This run uses the ASAP7 PDK with modified .lib files. The gates' delay, capacitance and power values were changed, so the results differ from those of the original ASAP7. The other PDK files (.lef, .gds, wire RC) are unchanged.

--- src/rtl/arb2_pkg.sv ---
// Shared constants for the two-client request buffer: default sizing,
// output source encoding and grant-counter width.
package arb2_pkg;
    localparam int DW_DEF    = 8;
    localparam int DEPTH_DEF = 4;
    localparam int GCNT_W    = 16;

    localparam logic SRC_C1 = 1'b0;
    localparam logic SRC_C2 = 1'b1;
endpackage

--- src/rtl/arb2_fifo.sv ---
// Single-client synchronous FIFO. The head is read combinationally so the
// parent can pop it into its output register in the same cycle as the grant.
module arb2_fifo
    import arb2_pkg::*;
#(
    parameter int DW    = DW_DEF,
    parameter int DEPTH = DEPTH_DEF
) (
    input  logic          clk,
    input  logic          rst,
    input  logic          push,
    input  logic [DW-1:0] push_data,
    input  logic          pop,
    output logic          full,
    output logic          empty,
    output logic [DW-1:0] head
);
    localparam int AW = $clog2(DEPTH);

    logic [DW-1:0] mem [DEPTH];
    logic [AW:0]   wr_ptr_q, wr_ptr_d;
    logic [AW:0]   rd_ptr_q, rd_ptr_d;

    // Extra pointer MSB separates full from empty when the low bits match.
    assign empty = (wr_ptr_q == rd_ptr_q);
    assign full  = (wr_ptr_q[AW] != rd_ptr_q[AW]) &&
                   (wr_ptr_q[AW-1:0] == rd_ptr_q[AW-1:0]);
    assign head  = mem[rd_ptr_q[AW-1:0]];

    always_comb begin
        wr_ptr_d = wr_ptr_q;
        rd_ptr_d = rd_ptr_q;
        if (push) wr_ptr_d = wr_ptr_q + 1'b1;
        if (pop)  rd_ptr_d = rd_ptr_q + 1'b1;
    end

    always_ff @(posedge clk or posedge rst) begin
        if (rst) begin
            wr_ptr_q <= '0;
            rd_ptr_q <= '0;
        end else begin
            wr_ptr_q <= wr_ptr_d;
            rd_ptr_q <= rd_ptr_d;
        end
    end

    always_ff @(posedge clk) begin
        if (push) mem[wr_ptr_q[AW-1:0]] <= push_data;
    end
endmodule

--- src/rtl/arb2_req_fifo.sv ---
// Two-client request buffer in front of a 2-way arbiter and a shared consumer.
// Optional per-client pop counters are enabled by ARB2_REQ_FIFO_GCNT_EN.
module arb2_req_fifo
    import arb2_pkg::*;
#(
    parameter int DW    = DW_DEF,
    parameter int DEPTH = DEPTH_DEF
) (
    input  logic              clk,
    input  logic              rst,
    input  logic              in1_valid,
    input  logic [DW-1:0]     in1_data,
    output logic              in1_ready,
    input  logic              in2_valid,
    input  logic [DW-1:0]     in2_data,
    output logic              in2_ready,
    output logic              req1,
    output logic              req2,
    input  logic              gnt1,
    input  logic              gnt2,
    output logic              out_valid,
    output logic [DW-1:0]     out_data,
    output logic              out_src,
`ifdef ARB2_REQ_FIFO_GCNT_EN
    output logic [GCNT_W-1:0] gcnt1,
    output logic [GCNT_W-1:0] gcnt2,
`endif
    input  logic              out_ready
);
    logic          full1, full2, empty1, empty2;
    logic [DW-1:0] head1, head2;
    logic          push1, push2, pop1, pop2, stage_free;

    logic          out_valid_q, out_valid_d;
    logic [DW-1:0] out_data_q, out_data_d;
    logic          out_src_q, out_src_d;

    assign in1_ready = !full1 && !rst;
    assign in2_ready = !full2 && !rst;
    assign push1     = in1_valid && in1_ready;
    assign push2     = in2_valid && in2_ready;

    // Requests depend only on registered state and out_ready, never on gnt*.
    assign stage_free = !out_valid_q || out_ready;
    assign req1       = !empty1 && stage_free;
    assign req2       = !empty2 && stage_free;

    // Client 1 wins an illegal double grant.
    assign pop1 = gnt1 && req1;
    assign pop2 = gnt2 && req2 && !pop1;

    arb2_fifo #(.DW(DW), .DEPTH(DEPTH)) u_fifo1 (
        .clk(clk), .rst(rst), .push(push1), .push_data(in1_data),
        .pop(pop1), .full(full1), .empty(empty1), .head(head1)
    );

    arb2_fifo #(.DW(DW), .DEPTH(DEPTH)) u_fifo2 (
        .clk(clk), .rst(rst), .push(push2), .push_data(in2_data),
        .pop(pop2), .full(full2), .empty(empty2), .head(head2)
    );

    always_comb begin
        out_valid_d = out_valid_q;
        out_data_d  = out_data_q;
        out_src_d   = out_src_q;
        if (pop1) begin
            out_valid_d = 1'b1;
            out_data_d  = head1;
            out_src_d   = SRC_C1;
        end else if (pop2) begin
            out_valid_d = 1'b1;
            out_data_d  = head2;
            out_src_d   = SRC_C2;
        end else if (out_ready) begin
            out_valid_d = 1'b0;
        end
    end

    always_ff @(posedge clk or posedge rst) begin
        if (rst) begin
            out_valid_q <= 1'b0;
            out_data_q  <= '0;
            out_src_q   <= SRC_C1;
        end else begin
            out_valid_q <= out_valid_d;
            out_data_q  <= out_data_d;
            out_src_q   <= out_src_d;
        end
    end

    assign out_valid = out_valid_q;
    assign out_data  = out_data_q;
    assign out_src   = out_src_q;

`ifdef ARB2_REQ_FIFO_GCNT_EN
    logic [GCNT_W-1:0] gcnt1_q, gcnt1_d, gcnt2_q, gcnt2_d;

    always_comb begin
        gcnt1_d = gcnt1_q;
        gcnt2_d = gcnt2_q;
        if (pop1 && gcnt1_q != {GCNT_W{1'b1}}) gcnt1_d = gcnt1_q + 1'b1;
        if (pop2 && gcnt2_q != {GCNT_W{1'b1}}) gcnt2_d = gcnt2_q + 1'b1;
    end

    always_ff @(posedge clk or posedge rst) begin
        if (rst) begin
            gcnt1_q <= '0;
            gcnt2_q <= '0;
        end else begin
            gcnt1_q <= gcnt1_d;
            gcnt2_q <= gcnt2_d;
        end
    end

    assign gcnt1 = gcnt1_q;
    assign gcnt2 = gcnt2_q;
`endif
endmodule

--- config.mk ---
export PLATFORM = asap7
export DESIGN_NAME = arb2_req_fifo
export DESIGN_NICKNAME = d
export VERILOG_FILES = /design/src/rtl/arb2_pkg.sv /design/src/rtl/arb2_fifo.sv /design/src/rtl/arb2_req_fifo.sv
export SDC_FILE = /design/constraint.sdc
export NUM_CORES = 1
export LEC_CHECK = 0
export ABC_AREA = 1
export BUFFER_PORTS_ARGS = -buffer_cell BUFx2_ASAP7_75t_R
export CAP_MARGIN = 30
export CORE_ASPECT_RATIO = 0.9
export CORE_UTILIZATION = 45
export CORNER = TC
export CTS_BUF_LIST = BUFx8_ASAP7_75t_R
export CTS_CLUSTER_DIAMETER = 20
export DETAILED_ROUTE_END_ITERATION = 10
export GPL_TIMING_DRIVEN = 0
export PLACE_DENSITY_LB_ADDON = 0.05
export SYNTH_ARGS = -nofsm -noshare
export SYNTH_HDL_FRONTEND = slang
export SYNTH_HIERARCHICAL = 1
export SYNTH_MINIMUM_KEEP_SIZE = 0
export SYNTH_SLANG_ARGS = --single-unit
export TC_NLDM_LIB_FILES = /design/modified/asap7sc7p5t_AO_RVT_TT_nldm_211120.lib /design/modified/asap7sc7p5t_INVBUF_RVT_TT_nldm_220122.lib /design/modified/asap7sc7p5t_OA_RVT_TT_nldm_211120.lib /design/modified/asap7sc7p5t_SIMPLE_RVT_TT_nldm_211120.lib /design/modified/asap7sc7p5t_SEQ_RVT_TT_nldm_220123.lib
--- constraint.sdc ---
# times in ps, capacitances in fF
create_clock -name clk -period 1174 [get_ports clk]
set_input_delay 293.5 -clock clk [delete_from_list [all_inputs] [get_ports clk]]
set_output_delay 293.5 -clock clk [all_outputs]
set_load 1 [all_outputs]
--- asap7_excerpts/config.mk ---
# Excerpt of asap7/config.mk
# The design's config.mk overrides what is set with ?=.
export DONT_USE_CELLS          = *x1p*_ASAP7* *xp*_ASAP7*
export DONT_USE_CELLS          += SDF* ICG*
export MIN_ROUTING_LAYER       ?= M2
export MIN_CLK_ROUTING_LAYER   ?= M4
export MAX_ROUTING_LAYER       ?= M7
--- asap7_excerpts/tech.lef ---
# Excerpt of asap7/lef/asap7_tech_1x_201209.lef
LAYER M2
  TYPE ROUTING ;
  DIRECTION HORIZONTAL ;
  WIDTH 0.018 ;
  PITCH 0.045 0.036 ;
END M2
LAYER M3
  TYPE ROUTING ;
  DIRECTION VERTICAL ;
  PITCH 0.036 ;
  WIDTH 0.018 ;
END M3
LAYER M4
  TYPE ROUTING ;
  DIRECTION HORIZONTAL ;
  PITCH 0.048 ;
  WIDTH 0.024 ;
END M4
LAYER M5
  TYPE ROUTING ;
  DIRECTION VERTICAL ;
  PITCH 0.048 ;
  WIDTH 0.024 ;
END M5
LAYER M6
  TYPE ROUTING ;
  DIRECTION HORIZONTAL ;
  PITCH 0.064 ;
  WIDTH 0.032 ;
END M6
LAYER M7
  TYPE ROUTING ;
  DIRECTION VERTICAL ;
  PITCH 0.064 ;
  WIDTH 0.032 ;
  TYPE ROUTING ;
  DIRECTION VERTICAL ;
END M7
# Excerpt of asap7/lef/asap7sc7p5t_28_R_1x_220121a.lef
SITE asap7sc7p5t
  CLASS CORE ;
  SIZE 0.054 BY 0.270 ;
END asap7sc7p5t
--- asap7_excerpts/setRC.tcl ---
# Excerpt of asap7/setRC.tcl
# Resistance in kohm and capacitance in fF, per um of wire. Final timing uses extracted values instead.
set_layer_rc -layer M2 -resistance 4.62311E-02 -capacitance 1.84542E-01
set_layer_rc -layer M3 -resistance 3.63251E-02 -capacitance 1.53955E-01
set_layer_rc -layer M4 -resistance 2.03083E-02 -capacitance 1.89434E-01
set_layer_rc -layer M5 -resistance 1.93005E-02 -capacitance 1.71593E-01
set_layer_rc -layer M6 -resistance 1.18619E-02 -capacitance 1.76146E-01
set_layer_rc -layer M7 -resistance 1.25311E-02 -capacitance 1.47030E-01
set_wire_rc -signal -resistance 3.23151E-02 -capacitance 1.73323E-01
set_wire_rc -clock -resistance 5.13971E-02 -capacitance 1.44549E-01
--- asap7_excerpts/modified/cells.lib ---
/* modified .lib (not the original values) */
/* Excerpt of the modified library that the flow read. It holds, for a selection of cell families,
   the type with the most total area after synthesis (run 1). It also covers part of the worst setup
   path after synthesis (run 1). Delay tables are given for some arcs of that path, cut to the rows
   and columns near its slews and loads. Further tables are examples, with their first few index
   points only. All files have the units and conditions of the first. Other cells, attributes and
   tables are omitted. */
/* /design/modified/asap7sc7p5t_AO_RVT_TT_nldm_211120.lib (modified) */
library (asap7sc7p5t_AO_RVT_TT_nldm_211120) {
  delay_model : table_lookup;
  capacitive_load_unit (1,ff);
  leakage_power_unit : "1pW";
  time_unit : "1ps";
  voltage_unit : "1V";
  nom_voltage : 0.7;
  lu_table_template (delay_template_7x7_x1) {
    variable_1 : input_net_transition;
    variable_2 : total_output_net_capacitance;
  }
  power_lut_template (power_template_7x7_x1) {
    variable_1 : input_transition_time;
    variable_2 : total_output_net_capacitance;
  }
  cell (AOI21x1_ASAP7_75t_R) {
    area : 0.11664;
    leakage_power () {
      value : 100.298;
    }
    pin (Y) {
      direction : output;
      function : "(!A1 * !B) + (!A2 * !B)";
      timing () {
        related_pin : "A1";
        timing_sense : negative_unate;
        timing_type : combinational;
        cell_rise (delay_template_7x7_x1) {
          index_1 ("5, 10, 20");
          index_2 ("0.36, 0.72, 1.44");
          values ( \
            "8.22399, 9.76198, 12.7172", \
            "9.4793, 11.0027, 13.9756", \
            "11.3523, 13.1862, 16.4899" \
          );
        }
      }
      internal_power () {
        related_pin : "B";
        when : "(!A1 * !A2)";
        rise_power (power_template_7x7_x1) {
          index_1 ("5, 10");
          index_2 ("0.36, 0.72");
          values ( \
            "0.451509, 0.458535", \
            "0.441283, 0.450021" \
          );
        }
      }
    }
    pin (A1) {
      direction : input;
      capacitance : 1.06802;
    }
    pin (A2) {
      direction : input;
      capacitance : 0.924757;
    }
    pin (B) {
      direction : input;
      capacitance : 1.089;
    }
  }
}
/* /design/modified/asap7sc7p5t_INVBUF_RVT_TT_nldm_220122.lib (modified) */
library (asap7sc7p5t_INVBUF_RVT_TT_nldm_211120) {
  lu_table_template (delay_template_7x7_x1) {
    variable_1 : input_net_transition;
    variable_2 : total_output_net_capacitance;
  }
  power_lut_template (power_template_7x7_x1) {
    variable_1 : input_transition_time;
    variable_2 : total_output_net_capacitance;
  }
  cell (BUFx12f_ASAP7_75t_R) {
    area : 0.26244;
    leakage_power () {
      value : 548.425;
    }
    pin (Y) {
      direction : output;
      function : "A";
    }
    pin (A) {
      direction : input;
      capacitance : 2.50688;
    }
  }
  cell (BUFx3_ASAP7_75t_R) {
    area : 0.08748;
    pin (Y) {
      direction : output;
      function : "A";
      timing () {
        related_pin : "A";
        timing_sense : positive_unate;
        timing_type : combinational;
        cell_rise (delay_template_7x7_x1) {
          index_1 ("10, 20, 40, 80");
          index_2 ("5.76, 11.52");
          values ( \
            "37.4804, 49.9384", \
            "42.5984, 54.9227", \
            "51.0806, 63.5602", \
            "62.5018, 74.9911" \
          );
        }
      }
    }
    pin (A) {
      direction : input;
      capacitance : 0.673661;
    }
  }
  cell (INVx1_ASAP7_75t_R) {
    area : 0.04374;
    leakage_power () {
      value : 30.1837;
    }
    pin (Y) {
      direction : output;
      function : "!A";
      timing () {
        related_pin : "A";
        timing_sense : negative_unate;
        timing_type : combinational;
        cell_rise (delay_template_7x7_x1) {
          index_1 ("5, 10, 20");
          index_2 ("0.72, 1.44, 2.88");
          values ( \
            "7.45972, 10.6286, 16.8215", \
            "9.39531, 12.5452, 18.6979", \
            "12.5207, 16.4901, 22.8578" \
          );
        }
      }
      internal_power () {
        related_pin : "A";
        rise_power (power_template_7x7_x1) {
          index_1 ("5, 10");
          index_2 ("0.72, 1.44");
          values ( \
            "0.158049, 0.162184", \
            "0.151108, 0.155009" \
          );
        }
      }
    }
    pin (A) {
      direction : input;
      capacitance : 0.867899;
    }
  }
}
/* /design/modified/asap7sc7p5t_SIMPLE_RVT_TT_nldm_211120.lib (modified) */
library (asap7sc7p5t_SIMPLE_RVT_TT_nldm_211120) {
  lu_table_template (delay_template_7x7_x1) {
    variable_1 : input_net_transition;
    variable_2 : total_output_net_capacitance;
  }
  cell (AND3x4_ASAP7_75t_R) {
    area : 0.20412;
    leakage_power () {
      value : 132.654;
    }
    pin (Y) {
      direction : output;
      function : "(A * B * C)";
      timing () {
        related_pin : "A";
        timing_sense : positive_unate;
        timing_type : combinational;
        cell_rise (delay_template_7x7_x1) {
          index_1 ("5, 10, 20");
          index_2 ("2.88, 5.76");
          values ( \
            "22.0088, 25.6861", \
            "23.3125, 26.8514", \
            "25.8286, 29.4863" \
          );
        }
      }
    }
    pin (A) {
      direction : input;
      capacitance : 1.06455;
    }
    pin (B) {
      direction : input;
      capacitance : 1.01954;
    }
    pin (C) {
      direction : input;
      capacitance : 1.05373;
    }
  }
  cell (NAND2x1_ASAP7_75t_R) {
    area : 0.08748;
    leakage_power () {
      value : 59.3031;
    }
    pin (Y) {
      direction : output;
      function : "(!A) + (!B)";
      timing () {
        related_pin : "A";
        timing_sense : negative_unate;
        timing_type : combinational;
        cell_rise (delay_template_7x7_x1) {
          index_1 ("5, 10, 20");
          index_2 ("0.72, 1.44, 2.88");
          values ( \
            "14.0091, 18.0108, 25.8158", \
            "16.3249, 20.4579, 28.2369", \
            "21.2634, 25.3186, 33.1939" \
          );
        }
      }
    }
    pin (A) {
      direction : input;
      capacitance : 1.14861;
    }
    pin (B) {
      direction : input;
      capacitance : 1.14878;
    }
  }
  cell (NOR2x1_ASAP7_75t_R) {
    area : 0.08748;
    leakage_power () {
      value : 50.8789;
    }
    pin (Y) {
      direction : output;
      function : "(!A * !B)";
      timing () {
        related_pin : "B";
        timing_sense : negative_unate;
        timing_type : combinational;
        cell_rise (delay_template_7x7_x1) {
          index_1 ("5, 10, 20");
          index_2 ("1.44, 2.88, 5.76");
          values ( \
            "10.0466, 15.1809, 25.2407", \
            "11.4565, 16.5352, 26.647", \
            "14.2427, 19.4607, 29.607" \
          );
        }
        cell_fall (delay_template_7x7_x1) {
          index_1 ("20, 40, 80");
          index_2 ("1.44, 2.88");
          values ( \
            "13.3507, 17.8803", \
            "17.617, 23.5839", \
            "23.3645, 31.594" \
          );
        }
      }
    }
    pin (A) {
      direction : input;
      capacitance : 1.44196;
    }
    pin (B) {
      direction : input;
      capacitance : 1.46474;
    }
  }
  cell (OR4x1_ASAP7_75t_R) {
    area : 0.10206;
    leakage_power () {
      value : 59.514;
    }
    pin (Y) {
      direction : output;
      function : "(A) + (B) + (C) + (D)";
      timing () {
        related_pin : "A";
        timing_sense : positive_unate;
        timing_type : combinational;
        cell_rise (delay_template_7x7_x1) {
          index_1 ("5, 10");
          index_2 ("0.72, 1.44, 2.88");
          values ( \
            "11.472, 14.0779, 19.0274", \
            "12.9127, 15.5062, 20.4604" \
          );
        }
      }
    }
    pin (A) {
      direction : input;
      capacitance : 0.727333;
    }
    pin (B) {
      direction : input;
      capacitance : 0.673263;
    }
    pin (C) {
      direction : input;
      capacitance : 0.668288;
    }
    pin (D) {
      direction : input;
      capacitance : 0.692023;
    }
  }
  cell (TIEHIx1_ASAP7_75t_R) {
    area : 0.04374;
    leakage_power () {
      value : 0.640088;
    }
    pin (H) {
      direction : output;
      function : "1";
    }
  }
  cell (XOR2x2_ASAP7_75t_R) {
    area : 0.16038;
    leakage_power () {
      value : 114.862;
    }
    pin (Y) {
      direction : output;
      function : "(A * !B) + (!A * B)";
      timing () {
        related_pin : "A";
        timing_sense : positive_unate;
        timing_type : combinational;
        when : "!B";
        cell_rise (delay_template_7x7_x1) {
          index_1 ("5, 10");
          index_2 ("1.44, 2.88");
          values ( \
            "21.5015, 25.1481", \
            "22.6275, 26.2716" \
          );
        }
      }
    }
    pin (A) {
      direction : input;
      capacitance : 0.84717;
    }
    pin (B) {
      direction : input;
      capacitance : 0.894269;
    }
  }
}
/* /design/modified/asap7sc7p5t_SEQ_RVT_TT_nldm_220123.lib (modified) */
library (asap7sc7p5t_SEQ_RVT_TT_nldm_220123) {
  lu_table_template (delay_template_7x7) {
    variable_1 : input_net_transition;
    variable_2 : total_output_net_capacitance;
  }
  power_lut_template (passive_power_template_7x1) {
    variable_1 : input_transition_time;
  }
  cell (DFFHQNx1_ASAP7_75t_R) {
    area : 0.2916;
    leakage_power () {
      value : 179.195;
    }
    pin (QN) {
      direction : output;
      function : "IQN";
      timing () {
        related_pin : "CLK";
        timing_sense : non_unate;
        timing_type : rising_edge;
        cell_rise (delay_template_7x7) {
          index_1 ("5, 10, 20");
          index_2 ("0.72, 1.44");
          values ( \
            "56.2627, 62.1102", \
            "58.3336, 64.1876", \
            "62.2435, 68.0993" \
          );
        }
      }
    }
    pin (CLK) {
      direction : input;
      capacitance : 0.564936;
      internal_power () {
        when : "(!D * !QN)";
        fall_power (passive_power_template_7x1) {
          index_1 ("5, 10");
          values ( \
            "0.84354, 0.838495" \
          );
        }
      }
    }
    pin (D) {
      direction : input;
      capacitance : 0.664998;
    }
    ff (IQN,IQNN) {
      clocked_on : "CLK";
      next_state : "!D";
    }
  }
}
(results with the modified .lib)
**The excerpt's cells in the synthesized netlist (run 1)**

Instances and area:

| cell type | count | area of all instances (um2) |
|---|---|---|
| DFFHQNx1 | 64 | 18.662 |
| AOI21x1 | 153 | 17.846 |
| INVx1 | 115 | 5.030 |
| BUFx12f | 13 | 3.412 |
| NAND2x1 | 32 | 2.799 |
| NOR2x1 | 32 | 2.799 |
| AND3x4 | 8 | 1.633 |
| XOR2x2 | 10 | 1.604 |
| OR4x1 | 8 | 0.816 |
| TIEHIx1 | 3 | 0.131 |
| BUFx3 | 1 | 0.087 |
| types not in the excerpt (19) | 136 | 22.060 |
| total | 575 | 76.880 |

**Cell delays on the worst setup path before layout (run 1)**

OpenSTA, ideal clock, no wires.

- Path type: input-to-output
- Input arrival: 293.5 ps

Arcs:

| cell type | pins | transitions | input transition (ps) | fanout | load (fF) | cell delay (ps) | output arrival (ps) |
|---|---|---|---|---|---|---|---|
| NOR2x1 | B -> Y | fall -> rise | 0.0 | 4 | 3.58 | 16.3 | 309.8 |
| BUFx3 | A -> Y | rise -> rise | 34.5 | 10 | 8.21 | 54.0 | 363.8 |
| NOR2x1 | B -> Y | rise -> fall | 44.9 | 2 | 1.87 | 20.2 | 384.0 |

- Data arrival time: 384.0 ps
- Data required time: 880.5 ps
- Setup slack: 496.5 ps

(results with the modified .lib)
==> results by stage, run 1 <==
Die:
- The die outline area is 227 sq um.
- In this run the count of I/O pins placed on the die edge is 37.
- The standard-cell row count is 45.
- The effective utilization at floorplan is 46.1%.
- The total core area is 167 sq um.
- The floorplan die height is 14.4 um.
- In this run the horizontal extent of the chip is 15.8 um.

Cells and area:
- The share of cells above drive strength 1 is 21.3%.
- Compared with the post-synthesis result, the final layout area differs by 10.6%.
- The cell area after layout is 85.0 sq um.
- The diode insertion count for antenna repair is 0.
- The filler cells instantiated in the layout total 887.
- The register area is 27.0 sq um.
- The multi-input combinational cells in the finished layout cover a total of 38.1 sq um.
- In the final design database the tool counted 663 nets.

Clock network:
- The number of buffers inserted for hold repair after clock tree synthesis is 0.
- Clock-pin slew was measured on the worst setup and hold paths at 29 ps.
- The total clock sinks is 86.
- The H-tree generated during clock tree synthesis spans 3 levels.
- Buffers added to address setup during post-CTS repair amount to 0.
- The post-cts repair resize count is 0.
- The clock root buffer is BUFx8_ASAP7_75t_R.
- The later-pin clock latency in the skew report is 94 ps.
- The longest clock path from root to sink contains 2 buffers.
- The total clock buffers created by CTS is 9.
- TritonCTS built the clock tree.

Route:
- The average routed wire per standard cell is 2.01 um.
- The total via count after detailed routing is 4,934.
- Summed over all nets, wire length on M4 after detailed routing comes to 108 um.
- The number of remaining DRC errors is 0.
- In the detailed route, the total length drawn on M3 is 615 um.
- In the routed layout, each cell is associated on average with a via count of 6.72.
- The number of optimization iterations in the first detailed-route pass is 3.
- The highest metal layer carrying signal wires in the routed design is M5.
- For this block, the routed nets add up to 1480 um of wire.
- For this block, the initial DRC count from the detailed router was 62.
- For this block, wires on M2 add up to 722 um.
- The final antenna-violating net count is 0.

Worst setup path:
- The required arrival time at the worst endpoint is 881 ps.
- Walking the worst path, the cells encountered are BUFx12f > XOR2x2 > NOR2x1 > AND2x2 > BUFx2 > NOR2x1 > BUFx2.
- The number of logic stages on the critical path including buffering is 7.
- The launch point of the critical path is u_fifo1/rd_ptr_q[0]$_DFFE_PP0P_.
- The gate family responsible for the most delay along the worst path is buffers and inverters.
- The start of the worst register-to-register path is u_fifo1/rd_ptr_q[0]$_DFFE_PP0P_.
- The type of the worst setup path is reg -> out.
- The critical path's largest stage delay is 87 ps.
- For the worst flop-to-flop path, the logic depth is 10.
- In this run the critical register-to-register path is captured at u_fifo2/rd_ptr_q[1]$_DFFE_PP0P_.
- The critical-path maximum fanout is 10.
- The worst setup path is captured at a primary output.
- The largest individual stage delay along the critical path comes from the cell DFFASRHQNx1_ASAP7_75t_R.
- The count of buffering cells on the critical path with inverters included is 3.
- STA puts the critical path data arrival time at 466 ps.
- The critical path ends at req1.
- The worst setup slack for register-to-register paths is 732 ps.
- STA classifies the critical path startpoint as a flop.

Global routing:
- The global-route usage over all layers is 8.32%.
- The global route total overflow is 0.
- The via count of the first global-routing pass was 4,587.
- Entering global routing, the biggest net connects 13 pins.
- The first global-routing pass estimated 2370 um of wire.

Place:
- Input and output buffers added on the ports amount to 35.
- Routability-driven placement finished with a final weighted congestion of 0.555.
- In this run the cell area measured after placement is 82.9 sq um.
- After legalization and detailed placement, the total HPWL measured 1130 um.

Yosys:
- The largest area contributor in the synthesized netlist is DFFHQNx1_ASAP7_75t_R.
- The area share of the largest cell type after synthesis is 24.3%.
- Yosys printed 34 warnings.
- A synthesized cell averages 0.134 sq um.
- Sequential elements use 35.1% of the synthesized area.
- Synthesis produced a netlist whose cell count is 575.
- The most used flip-flop cell after synthesis is DFFHQNx1_ASAP7_75t_R.
- The netlist area before placement is 76.9 sq um.
- After synthesis, the netlist uses 30 different library cells.
- The fraction of registers with async set/reset is 25.6%.
- Ranked by total cell area, the synthesized netlist is headed by DFFHQNx1_ASAP7_75t_R 24%, AOI21x1_ASAP7_75t_R 23%, DFFASRHQNx1_ASAP7_75t_R 11%.
- The total of flip-flops plus latches after synthesis is 86.

STA:
- Setup repair after global routing left no endpoint under its margin.
- Clock skew on the completed layout was measured at 6.73 ps.
- The total count of hold-check failures in the final report is 0.
- The final total negative setup slack is 0 ps.
- The achievable frequency is 1320 MHz.
- The number of max-slew violations in the final report is 0.
- The actual transition at the worst max-transition pin is 110 ps.
- The worst max-slew margin expressed relative to the limit is 65.6%.
- The final critical path takes up 64.7% of the cycle.
- The shortest period the worst path allows is 760 ps.
- Setup violations remaining at the end of the flow were counted as 0.

Outcome:
- The flow ran to the end, and the final reports show no timing, DRC or antenna violations.

Power:
- The proportion of power drawn by flip-flops and latches is 33.6%.
- The internal power of the cells totals 0.501 mW.
- Per report_power, the combinational group accounts for 56.9% of the total.
- The peak supply drop is 2.00 mV.
- In this run, the clock network consumes 9.5% of the power.
- Power comes to 0.795 mW.
- The net switching share of the total power is 37.0%.
- The total leakage power is 43.7 nW.
- For this design the ratio of total power to cell area is 9350 mW/mm^2.
- In this run the power spent charging and discharging nets is 0.294 mW.

Hold path:
- The class of the tightest hold or removal check is reg -> reg.

Job:
- The tool flagged a number of max-cap violations equal to 0.
==> worst register-to-register path, stage by stage (launching register included) <==
cell and delay (ps):
DFFASRHQNx1_ASAP7_75t_R 87, BUFx12f_ASAP7_75t_R 52, XOR2x2_ASAP7_75t_R 44, NOR2x1_ASAP7_75t_R 11
AND2x2_ASAP7_75t_R 17, BUFx2_ASAP7_75t_R 52, OR3x2_ASAP7_75t_R 54, INVx2_ASAP7_75t_R 30
NOR2x1_ASAP7_75t_R 21, AND2x2_ASAP7_75t_R 25, XOR2x2_ASAP7_75t_R 30
==> cells in the mapped netlist (all sizes together), types with 10 or more instances <==
| library cell | instances |
|---|---|
| AOI21 | 153 |
| INV | 125 |
| DFFHQN | 64 |
| NOR2 | 44 |
| NAND2 | 32 |
| BUF | 31 |
| AND3 | 26 |
| DFFASRHQN | 22 |
| AND4 | 16 |
| AOI22 | 16 |
| AND2 | 12 |
| XOR2 | 10 |
==> placed cells by master, fill, tap and decap left out, drive strengths merged, types with 10 or more instances in the layout <==
cell type and instances:
AOI21 153, INV 129, BUF 77, DFFHQN 64
NOR2 44, NAND2 32, AND3 26, DFFASRHQN 22
TIEHI 22, AOI22 16, AND4 16, AND2 12
XOR2 10
==> state kept, by name (all words and copies together), names as in the netlist <==
register	count
u_fifo1/rd_ptr_q	3
u_fifo1/mem	32
u_fifo1/wr_ptr_q	3
u_fifo2/wr_ptr_q	3
out_valid	1
out_src	1
u_fifo2/mem	32
u_fifo2/rd_ptr_q	3
out_data	8
==> power groups by stage <==
stage                     clock network (mW)  logic, mW  registers (mW)
after CTS                             0.0765      0.455           0.268
after detailed placement                   0      0.455           0.274
after global placement                     0      0.451           0.274
after floorplan                            0      0.406           0.272
final                                 0.0753      0.453           0.267
after global routing                  0.0791      0.474           0.270
==> cell families (layout without fill, tap and decap cells) <==
| family | count (synthesis) | count (layout) | synth area share [%] |
|---|---|---|---|
| AO/OA/AOI/OAI | 170 | 170 | 26.5 |
| buffers and inverters | 156 | 206 | 15.2 |
| AND/OR/NAND/NOR | 142 | 142 | 19.2 |
| flip-flops | 86 | 86 | 35.1 |
| XOR/XNOR | 18 | 18 | 3.79 |
| other | 3 | 22 | 0.171 |
==> metrics by stage <==
step / hold WS [ps] / cells / setup slack (ps) / util (%)
final: 68.8 / 734 / 414 / 51.0
after global routing: 70.1 / 734 / 394 / 51.0
after CTS: 69.0 / 734 / 408 / 51.0
after detailed placement: 70.1 / 719 / 421 / 49.7
after global placement: 70.1 / 719 / 421 / 49.7
after floorplan: 67.7 / 594 / 497 / -
==> cell type report <==
type / instances / area share [%]
plain buffers: 31 / 6.86
clock buffers: 11 / 2.26
clock inverters: 4 / 0.223
inverters: 125 / 6.88
multi-input cells: 330 / 44.8
flip-flops and latches: 86 / 31.8
well taps: 90 / 3.09
tie cells: 22 / 1.13
repair buffers: 35 / 3.00
==> how the worst min path moves through the flow <==
| stage | cells after the start | from | slack, ps | end |
|---|---|---|---|---|
| final | 1 | u_fifo2/wr_ptr_q[2]$_DFFE_PP0P_ | 69 | u_fifo2/wr_ptr_q[2]$_DFFE_PP0P_ |
| after floorplan | 1 | u_fifo1/wr_ptr_q[2]$_DFFE_PP0P_ | 68 | u_fifo1/wr_ptr_q[2]$_DFFE_PP0P_ |
| after global routing | 1 | u_fifo2/wr_ptr_q[2]$_DFFE_PP0P_ | 70 | u_fifo2/wr_ptr_q[2]$_DFFE_PP0P_ |
| after global placement | 1 | u_fifo2/wr_ptr_q[2]$_DFFE_PP0P_ | 70 | u_fifo2/wr_ptr_q[2]$_DFFE_PP0P_ |
| after CTS | 1 | u_fifo2/wr_ptr_q[2]$_DFFE_PP0P_ | 69 | u_fifo2/wr_ptr_q[2]$_DFFE_PP0P_ |
| after detailed placement | 1 | u_fifo2/wr_ptr_q[2]$_DFFE_PP0P_ | 70 | u_fifo2/wr_ptr_q[2]$_DFFE_PP0P_ |
==> metal layers <==
layer  vias to the layer above  global-route usage (%)
M6                           0                       0
M3                         225                    13.9
M5                           0                    2.38
M2                        2748                    23.1
M1                        1939                       -
M4                          22                    1.64
M7                           -                       0
Power figures use the tool's default switching activity.
==> run 2, diff against run 1 <==
Settings changed: ABC_AREA 1 to 0.
Clock period 1174 ps to 710 ps, I/O delays scaled along.
(results with the modified .lib)
==> results by stage, run 2 <==
Global routing:
- The M3 layer usage reported by global route was 13.7% (-0.19 points).
- M2 is the most crowded layer.
- The global-route usage over all layers is 8.29% (-0.029 points).
- The global-route wire length before repair was 1960 um (-17%).
- The largest net degree at the start of global routing is 13 (unchanged).
- The M2 global-route usage is 22.4% (-0.74 points).
- The fraction of M4 tracks used by global routing is 2.68% (+1.0 points).
- The via count of the first global-routing pass is 3,781 (-18%).
- The global route total overflow is 0 (unchanged).

Cells and area:
- The diode insertion count for antenna repair came to 0 (unchanged).
- In the layout the commonest cells are 83 x INVx1_ASAP7_75t_R, 64 x DFFHQNx1_ASAP7_75t_R, 51 x OA21x2_ASAP7_75t_R.
- Leaving out fill and tap cells, the most frequent cell in the layout is INVx1_ASAP7_75t_R.
- The register area was 27.0 sq um (unchanged).
- The area added between synthesis and finish is 13.0%.
- The multi-input gate area in the final layout is 28.5 sq um (-25%).
- The share of cells above drive strength 1 is 32.3% (+11 points).
- The share of the core filled with cells was 51.9% (+0.90 points).
- The number of nets in the layout is 570 (-14%).
- The number of filler cells placed in the layout is 747 (-16%).

Clock network:
- The maximum buffer depth of the clock tree is 2 (unchanged).
- The later-pin clock latency in the skew report is 93 ps (about the same).
- The number of buffers inserted for hold repair after clock tree synthesis is 0 (unchanged).
- The post-cts repair resize count is 0 (unchanged).
- The total clock buffers created by CTS came to 9 (unchanged).
- In this run the clock root is driven by a BUFx8_ASAP7_75t_R.
- The maximum level of the CTS H-tree came to 3 (unchanged).
- TritonCTS built the clock tree.
- The clock-pin transition on the worst setup and hold timing paths is 27 ps (-2 ps).
- The number of post-CTS setup repair buffers is 0 (unchanged).
- The total clock sinks is 86 (unchanged).

Outcome:
- The run finished with clean final reports.

Die:
- The standard-cell row count came to 41 (-8.9%).
- The chip width is 14.5 um (-8.2%).
- The effective utilization at floorplan was 45.9% (-0.19 points).
- The number of I/O pins came to 37 (unchanged).
- The total core area is 137 sq um (-17%).
- The die outline area is 192 sq um (-16%).
- The floorplan die height is 13.2 um (-8.1%).

Worst setup path:
- The required arrival time at the worst endpoint is 533 ps (-348 ps).
- The critical-path maximum fanout was 10 (unchanged).
- The critical path in this run is classified as reg -> out.
- The kind of end point of the critical path is a primary output.
- The arrival time reported for the critical path endpoint is 419 ps (-47 ps).
- STA classifies the critical path startpoint as a flop.

Place:
- The setup slack at placement is 218 ps (-203 ps).
- The sum of net half-perimeters after detailed placement is 957 um (-15%).
- The final RePlAce weighted congestion is 0.581 (+4.6%).
- The port buffer count is 36 (+2.9%).

Yosys:
- The area share of xor/xnor cells in the synthesized design is 3.55% (-0.24 points).
- The share of the synthesized area in compound gates (AO/OA/AOI/OAI) is 21.1% (-5.4 points).
- The unique cell type count in the Yosys netlist was 29 (-3.3%).
- The adder-cell share of the synthesized area is 0% (unchanged).
- The biggest area contributor in the post-synthesis netlist is DFFHQNx1_ASAP7_75t_R.
- The total of flip-flops plus latches after synthesis was 86 (unchanged).
- By count the netlist is led by 81 x INVx1_ASAP7_75t_R, 64 x DFFHQNx1_ASAP7_75t_R, 51 x OA21x2_ASAP7_75t_R, 43 x AO21x1_ASAP7_75t_R, 37 x NAND2x1_ASAP7_75t_R.
- The simple-gate portion of the synthesized area came to 20.4% (+1.2 points).
- The average cell area after synthesis came to 0.131 sq um (-1.8%).
- The fraction of registers with async set/reset is 25.6% (unchanged).
- The Yosys warning count is 34 (unchanged).
- The sequential area share after synthesis came to 42.8% (+7.6 points).
- The netlist area before placement is 63.2 sq um (-18%).
- Among all flip-flop cells after synthesis, the most frequent one is DFFHQNx1_ASAP7_75t_R.
- The area share of the largest cell type after synthesis is 29.5% (+5.3 points).
- By instance count, the leading cell after synthesis is INVx1_ASAP7_75t_R.
- The gate count of the mapped netlist came to 481 (-16%).
- By area the synthesized netlist is led by DFFHQNx1_ASAP7_75t_R 30%, DFFASRHQNx1_ASAP7_75t_R 13%, OA21x2_ASAP7_75t_R 8.2%.
- After synthesis, the largest family of logic cells by area is compound AO/OA/AOI/OAI gates.

Job:
- The max-cap check violation count is 0 (unchanged).

Power:
- The net switching share of the total power is 29.3% (-7.7 points).
- The proportion of power drawn by flip-flops and latches is 39.2% (+5.6 points).
- The internal power of the cells came to 0.841 mW (+68%).
- The peak supply drop is 4.09 mV (+100%).
- The power per cell area came to 16,700 mW/mm^2 (+78%).
- The part of the total power dissipated in the clock network is 11.3% (+1.8 points).
- The net switching power came to 0.349 mW (+19%).
- The total leakage power is 37.7 nW (-14%).
- The combinational cell fraction of total power is 49.5% (-7.4 points).

Route:
- The sum of M4 wire segment lengths after detailed routing came to 100 um (-7.4%).
- The detailed-route vias per instance is 6.71 (-0.24%).
- The number of remaining DRC errors is 0 (unchanged).
- The sum of routed wire segments on M2 is 606 um (-16%).
- The total wire length after detailed routing is 1280 um (-14%).
- The average routed wire per standard cell is 2.02 um (+0.26%).
- The length of routed M3 wiring is 537 um (-13%).
- The final antenna-violating net count is 0 (unchanged).
- The total via count after detailed routing is 4,245 (-14%).
- The number of DRC markers after the initial detailed-route iteration is 67 (+8.1%).
- The number of optimization iterations in the first detailed-route pass came to 4 (+1).

STA:
- The shortest period the worst path allows is 596 ps.
- The number of max-slew violations in the final report is 0 (unchanged).
- The worst setup margin is 114 ps (-301 ps).
- The total count of hold-check failures in the final report is 0 (unchanged).
- The final total negative setup slack is 0 ps (unchanged).
- Based on the critical path, the design can be clocked at up to 1680 MHz.
- The total of endpoints with negative setup slack in the final report is 0 (unchanged).
- Setup repair after global routing left no endpoint under its margin.
- The actual transition at the worst max-transition pin is 112 ps (+1.98 ps).
- The worst max-slew margin expressed relative to the limit was 65.0% (-0.62 points).
- The final clock period utilization by the worst path is 84.0%.
- The worst clock skew on the final layout is 6.16 ps (-0.567 ps).

Hold path:
- The class of the tightest hold or removal check is reg -> reg.
run 2: changes by cell type after synthesis, moves of 9 or more:
cell                 previous run  this run
INVx1_ASAP7_75t_R             115        81
AO21x1_ASAP7_75t_R              0        43
AOI21x1_ASAP7_75t_R           153         0
OA21x2_ASAP7_75t_R              0        51
AOI22x1_ASAP7_75t_R            16         0
OR3x1_ASAP7_75t_R               1        21
BUFx3_ASAP7_75t_R               1        10
NOR2x2_ASAP7_75t_R             12         0
OA211x2_ASAP7_75t_R             0        16
AND3x1_ASAP7_75t_R             18         6
run 2: layer usage:
layer  vias to the layer above  part of all wire (%)
M7                           -                     0
M5                           0                   2.6
M6                           0                     0
M1                        1690                     -
M2                        2311                    47
M3                         214                    42
M4                          30                   7.8
run 2: stage by stage:
stage	power, mW	hold slack, ps	instances	cell area (sq um)
global placement	1.06	78.8	618	69.0
finish	1.19	78.2	633	71.4
detailed placement	1.07	78.9	618	69.0
CTS	1.19	79.0	633	71.4
global route	1.22	80.8	633	71.4
floorplan	0.994	75.2	500	64.0
run 2: final cells by class:
type / count / share of cell area (%)
tap: 82 / 3.35
buffer: 29 / 5.43
clock buffer: 13 / 3.19
timing repair buffer: 36 / 3.68
multi-input combinational: 280 / 39.9
tie: 22 / 1.35
inverter: 83 / 5.17
clock inverter: 2 / 0.123
sequential: 86 / 37.8
run 2: path summary, 6_finish.rpt:
| check | startpoint | end | slack, ps | depth (start not counted) |
|---|---|---|---|---|
| setup / recovery | u_fifo1/rd_ptr_q[1]$_DFFE_PP0P_ | req1 | 114 | 8 |
| hold / removal | out_data[3]$_DFFE_PP0P_ | out_data[3]$_DFFE_PP0P_ | 78 | 1 |
| setup reg to reg | u_fifo1/rd_ptr_q[1]$_DFFE_PP0P_ | u_fifo1/rd_ptr_q[2]$_DFFE_PP0P_ | 250 | 11 |
| hold reg to reg | out_data[3]$_DFFE_PP0P_ | out_data[3]$_DFFE_PP0P_ | 78 | 1 |
| max in group asynchronous | rst | out_data[7]$_DFFE_PP0P_ | 534 | 2 |
| min in group asynchronous | rst | u_fifo2/wr_ptr_q[1]$_DFFE_PP0P_ | 125 | 2 |
run 2: logic make-up after synthesis:
kind of cell,Yosys count
buffers and inverters,112
xor gates and xnor gates,14
DFF,86
other,3
and+or+nand+nor,140
AOI/OAI and AO/OA,126
run 2: power by group through the flow:
stage / Sequential [mW] / Clock [mW] / Combinational [mW]
2_1_floorplan: 0.470 / 0 / 0.524
3_3_place_gp: 0.476 / 0 / 0.587
3_5_place_dp: 0.477 / 0 / 0.588
4_1_cts: 0.466 / 0.136 / 0.590
5_1_grt: 0.470 / 0.141 / 0.612
6_report: 0.466 / 0.134 / 0.589
run 2: critical path, stage by stage, from the launching register on:
cell and delay, ps:
DFFASRHQNx1_ASAP7_75t_R 84, BUFx12f_ASAP7_75t_R 44, BUFx4f_ASAP7_75t_R 46, XNOR2x2_ASAP7_75t_R 42, NAND2x1_ASAP7_75t_R 22, NOR2x1_ASAP7_75t_R 19
INVx1_ASAP7_75t_R 19, AND2x2_ASAP7_75t_R 19, BUFx2_ASAP7_75t_R 28
==> run 3, diff against run 2 <==
Clock period 710 ps to 530 ps, I/O delays scaled along.
(results with the modified .lib)
==> results by stage, run 3 (synthesized netlist as in run 2, its figures left out) <==
Power:
- The peak supply drop is 5.45 mV (+33%).
- The power per cell area is 22,300 mW/mm^2 (+34%).
- The total leakage power came to 37.6 nW (-0.27%).

Global routing:
- The largest net degree at the start of global routing is 18 (+5).
- The global-route wire length before repair is 1950 um (-0.66%).
- The global route total overflow came to 0 (unchanged).
- The via count of the first global-routing pass was 3,779 (-0.053%).
- The global-route usage over all layers came to 8.24% (-0.051 points).

Worst setup path:
- The count of buffering cells on the critical path with inverters included came to 3 (-1).
- The arrival time reported for the critical path endpoint is 383 ps (-35 ps).
- The largest individual stage delay along the critical path comes from the cell DFFASRHQNx1_ASAP7_75t_R.
- The kind of end point of the critical path is a primary output.
- The critical path's largest stage delay is 88 ps (+3 ps).
- The critical-path maximum fanout is 10 (unchanged).
- In this design, the largest share of critical-path delay is due to buffers and inverters.
- The type of the worst setup path is reg -> out.
- STA classifies the critical path startpoint as a flop.
- The required arrival time at the worst endpoint is 398 ps (-135 ps).
- The signal on the critical path passes through BUFx4f > XNOR2x2 > NAND2x1 > NOR2x1 > INVx1 > AND2x2 > BUFx2.

Clock network:
- The maximum level of the CTS H-tree is 3 (unchanged).
- TritonCTS built the clock tree.
- The total clock buffers created by CTS is 9 (unchanged).
- The later-pin clock latency in the skew report is 93 ps (about the same).
- The clock-pin transition on the worst setup and hold timing paths is 28 ps (about the same).
- The total clock sinks is 86 (unchanged).
- The clock root buffer is BUFx8_ASAP7_75t_R.
- The maximum buffer depth of the clock tree is 2 (unchanged).

Cells and area:
- In the layout the commonest cells are 83 x INVx1_ASAP7_75t_R, 64 x DFFHQNx1_ASAP7_75t_R, 51 x OA21x2_ASAP7_75t_R.
- The number of nets in the layout is 568 (-0.35%).
- The area added between synthesis and finish is 12.8%.
- The diode insertion count for antenna repair was 0 (unchanged).
- Leaving out fill and tap cells, the most frequent cell in the layout is INVx1_ASAP7_75t_R.
- The share of cells above drive strength 1 is 32.1% (-0.25 points).

Die:
- The chip width is 14.5 um (unchanged).
- The number of I/O pins is 37 (unchanged).
- The floorplan die height is 13.2 um (unchanged).
- The total core area is 137 sq um (unchanged).
- The standard-cell row count is 41 (unchanged).
- The die outline area is 192 sq um (unchanged).
- The effective utilization at floorplan is 45.9% (unchanged).

Place:
- The final RePlAce weighted congestion is 0.581 (unchanged).
- The sum of net half-perimeters after detailed placement is 957 um (unchanged).
- The port buffer count is 36 (unchanged).

Outcome:
- The run finished with clean final reports.

STA:
- The worst hold margin is 75.3 ps (-2.90 ps).
- The number of max-slew violations in the final report is 0 (unchanged).
- The worst clock skew on the final layout is 6.09 ps (-0.0673 ps).
- The total count of hold-check failures in the final report is 0 (unchanged).
- The total of endpoints with negative setup slack in the final report is 0 (unchanged).
- Static timing analysis puts the maximum clock frequency at 1940 MHz.
- Setup repair after global routing left no endpoint under its margin.
- The actual transition at the worst max-transition pin came to 112 ps (-0.126 ps).
- The final clock period utilization by the worst path is 97.3%.
- After layout, the minimum clock period comes to 516 ps.
- The worst max-slew margin expressed relative to the limit was 65.0% (about the same).
- The final total negative setup slack is 0 ps (unchanged).

Route:
- The final antenna-violating net count is 0 (unchanged).
- The number of remaining DRC errors is 0 (unchanged).
- The average routed wire per standard cell is 2.02 um (-0.15%).
- The number of optimization iterations in the first detailed-route pass is 4 (unchanged).
- The detailed-route vias per instance is 6.74 (+0.58%).
- The total via count after detailed routing is 4,256 (+0.26%).
- The number of DRC markers after the initial detailed-route iteration is 89 (+33%).
- The total wire length after detailed routing is 1270 um (-0.47%).

Job:
- The max-cap check violation count is 0 (unchanged).

Hold path:
- The class of the tightest hold or removal check is in -> reg.
==> run 3: layer usage <==
metal	track usage [%]	up-vias	wire length, um
M6	0	0	0
M2	22.1	2298	597
M7	0	-	0
M3	13.7	238	530
M5	2.40	0	34
M1	-	1686	-
M4	2.68	34	110
==> run 3: final timing paths <==
| path | cells after the start | slack (ps) | from | end |
|---|---|---|---|---|
| max | 7 | 14 | u_fifo1/rd_ptr_q[0]$_DFFE_PP0P_ | req1 |
| max in group asynchronous | 2 | 399 | rst | out_data[7]$_DFFE_PP0P_ |
| min in group asynchronous | 2 | 80 | rst | u_fifo2/wr_ptr_q[1]$_DFFE_PP0P_ |
| max reg2reg | 10 | 105 | u_fifo1/rd_ptr_q[0]$_DFFE_PP0P_ | u_fifo1/rd_ptr_q[2]$_DFFE_PP0P_ |
| min | 2 | 75 | in2_data[3] | u_fifo2/mem[0][3]$_DFFE_PP_ |
| min reg2reg | 1 | 78 | out_data[3]$_DFFE_PP0P_ | out_data[3]$_DFFE_PP0P_ |
==> run 3: layout make-up <==
| type | count | area, sq um |
|---|---|---|
| fillers | 748 | 66.3 |
| flip-flops and latches | 86 | 27.0 |
| clock buffers | 13 | 2.27 |
| tie cells | 22 | 0.962 |
| clock inverters | 2 | 0.0875 |
| plain buffers | 27 | 3.73 |
| well taps | 82 | 2.39 |
| inverters | 83 | 3.69 |
| repair buffers | 36 | 2.62 |
| multi-input cells | 280 | 28.5 |
==> run 3: worst reg2reg max path, stage delays in order, from the launching register on <==
cell and delay (ps):
DFFASRHQNx1_ASAP7_75t_R 88, BUFx4f_ASAP7_75t_R 54, XNOR2x2_ASAP7_75t_R 45, NAND2x1_ASAP7_75t_R 20, NOR2x1_ASAP7_75t_R 18, OR3x1_ASAP7_75t_R 30, BUFx6f_ASAP7_75t_R 41, INVx1_ASAP7_75t_R 27
INVx1_ASAP7_75t_R 20, OR3x1_ASAP7_75t_R 30, XOR2x2_ASAP7_75t_R 34
==> run 3: what timing repair did <==
action / 4_1_cts / 5_1_grt
hold buffers: 0 / 0
setup endpoints to repair: 2 / 2
setup buffers: 0 / 0
cloned: 0 / 0
resized for setup: 2 / 2
pin swaps: 0 / 0
==> run 3: report_power, final <==
part / switching, mW / internal [mW] / leakage, nW / total (mW)
Clock: 0.0714 / 0.108 / 2.11 / 0.180
Combinational: 0.318 / 0.468 / 20.9 / 0.786
Sequential: 0.0766 / 0.548 / 14.6 / 0.624
==> run 3: metrics by stage <==
| step | instances | instance area [sq um] | power (mW) | utilization [%] | setup slack [ps] |
|---|---|---|---|---|---|
| 2_1_floorplan | 500 | 64.0 | 1.33 | - | 102 |
| 3_3_place_gp | 618 | 69.0 | 1.42 | 50.2 | 80.3 |
| 3_5_place_dp | 618 | 69.0 | 1.43 | 50.2 | 80.1 |
| 4_1_cts | 631 | 71.2 | 1.59 | 51.8 | 8.10 |
| 5_1_grt | 631 | 71.2 | 1.63 | 51.8 | 0.466 |
| 6_report | 631 | 71.2 | 1.59 | 51.8 | 14.1 |
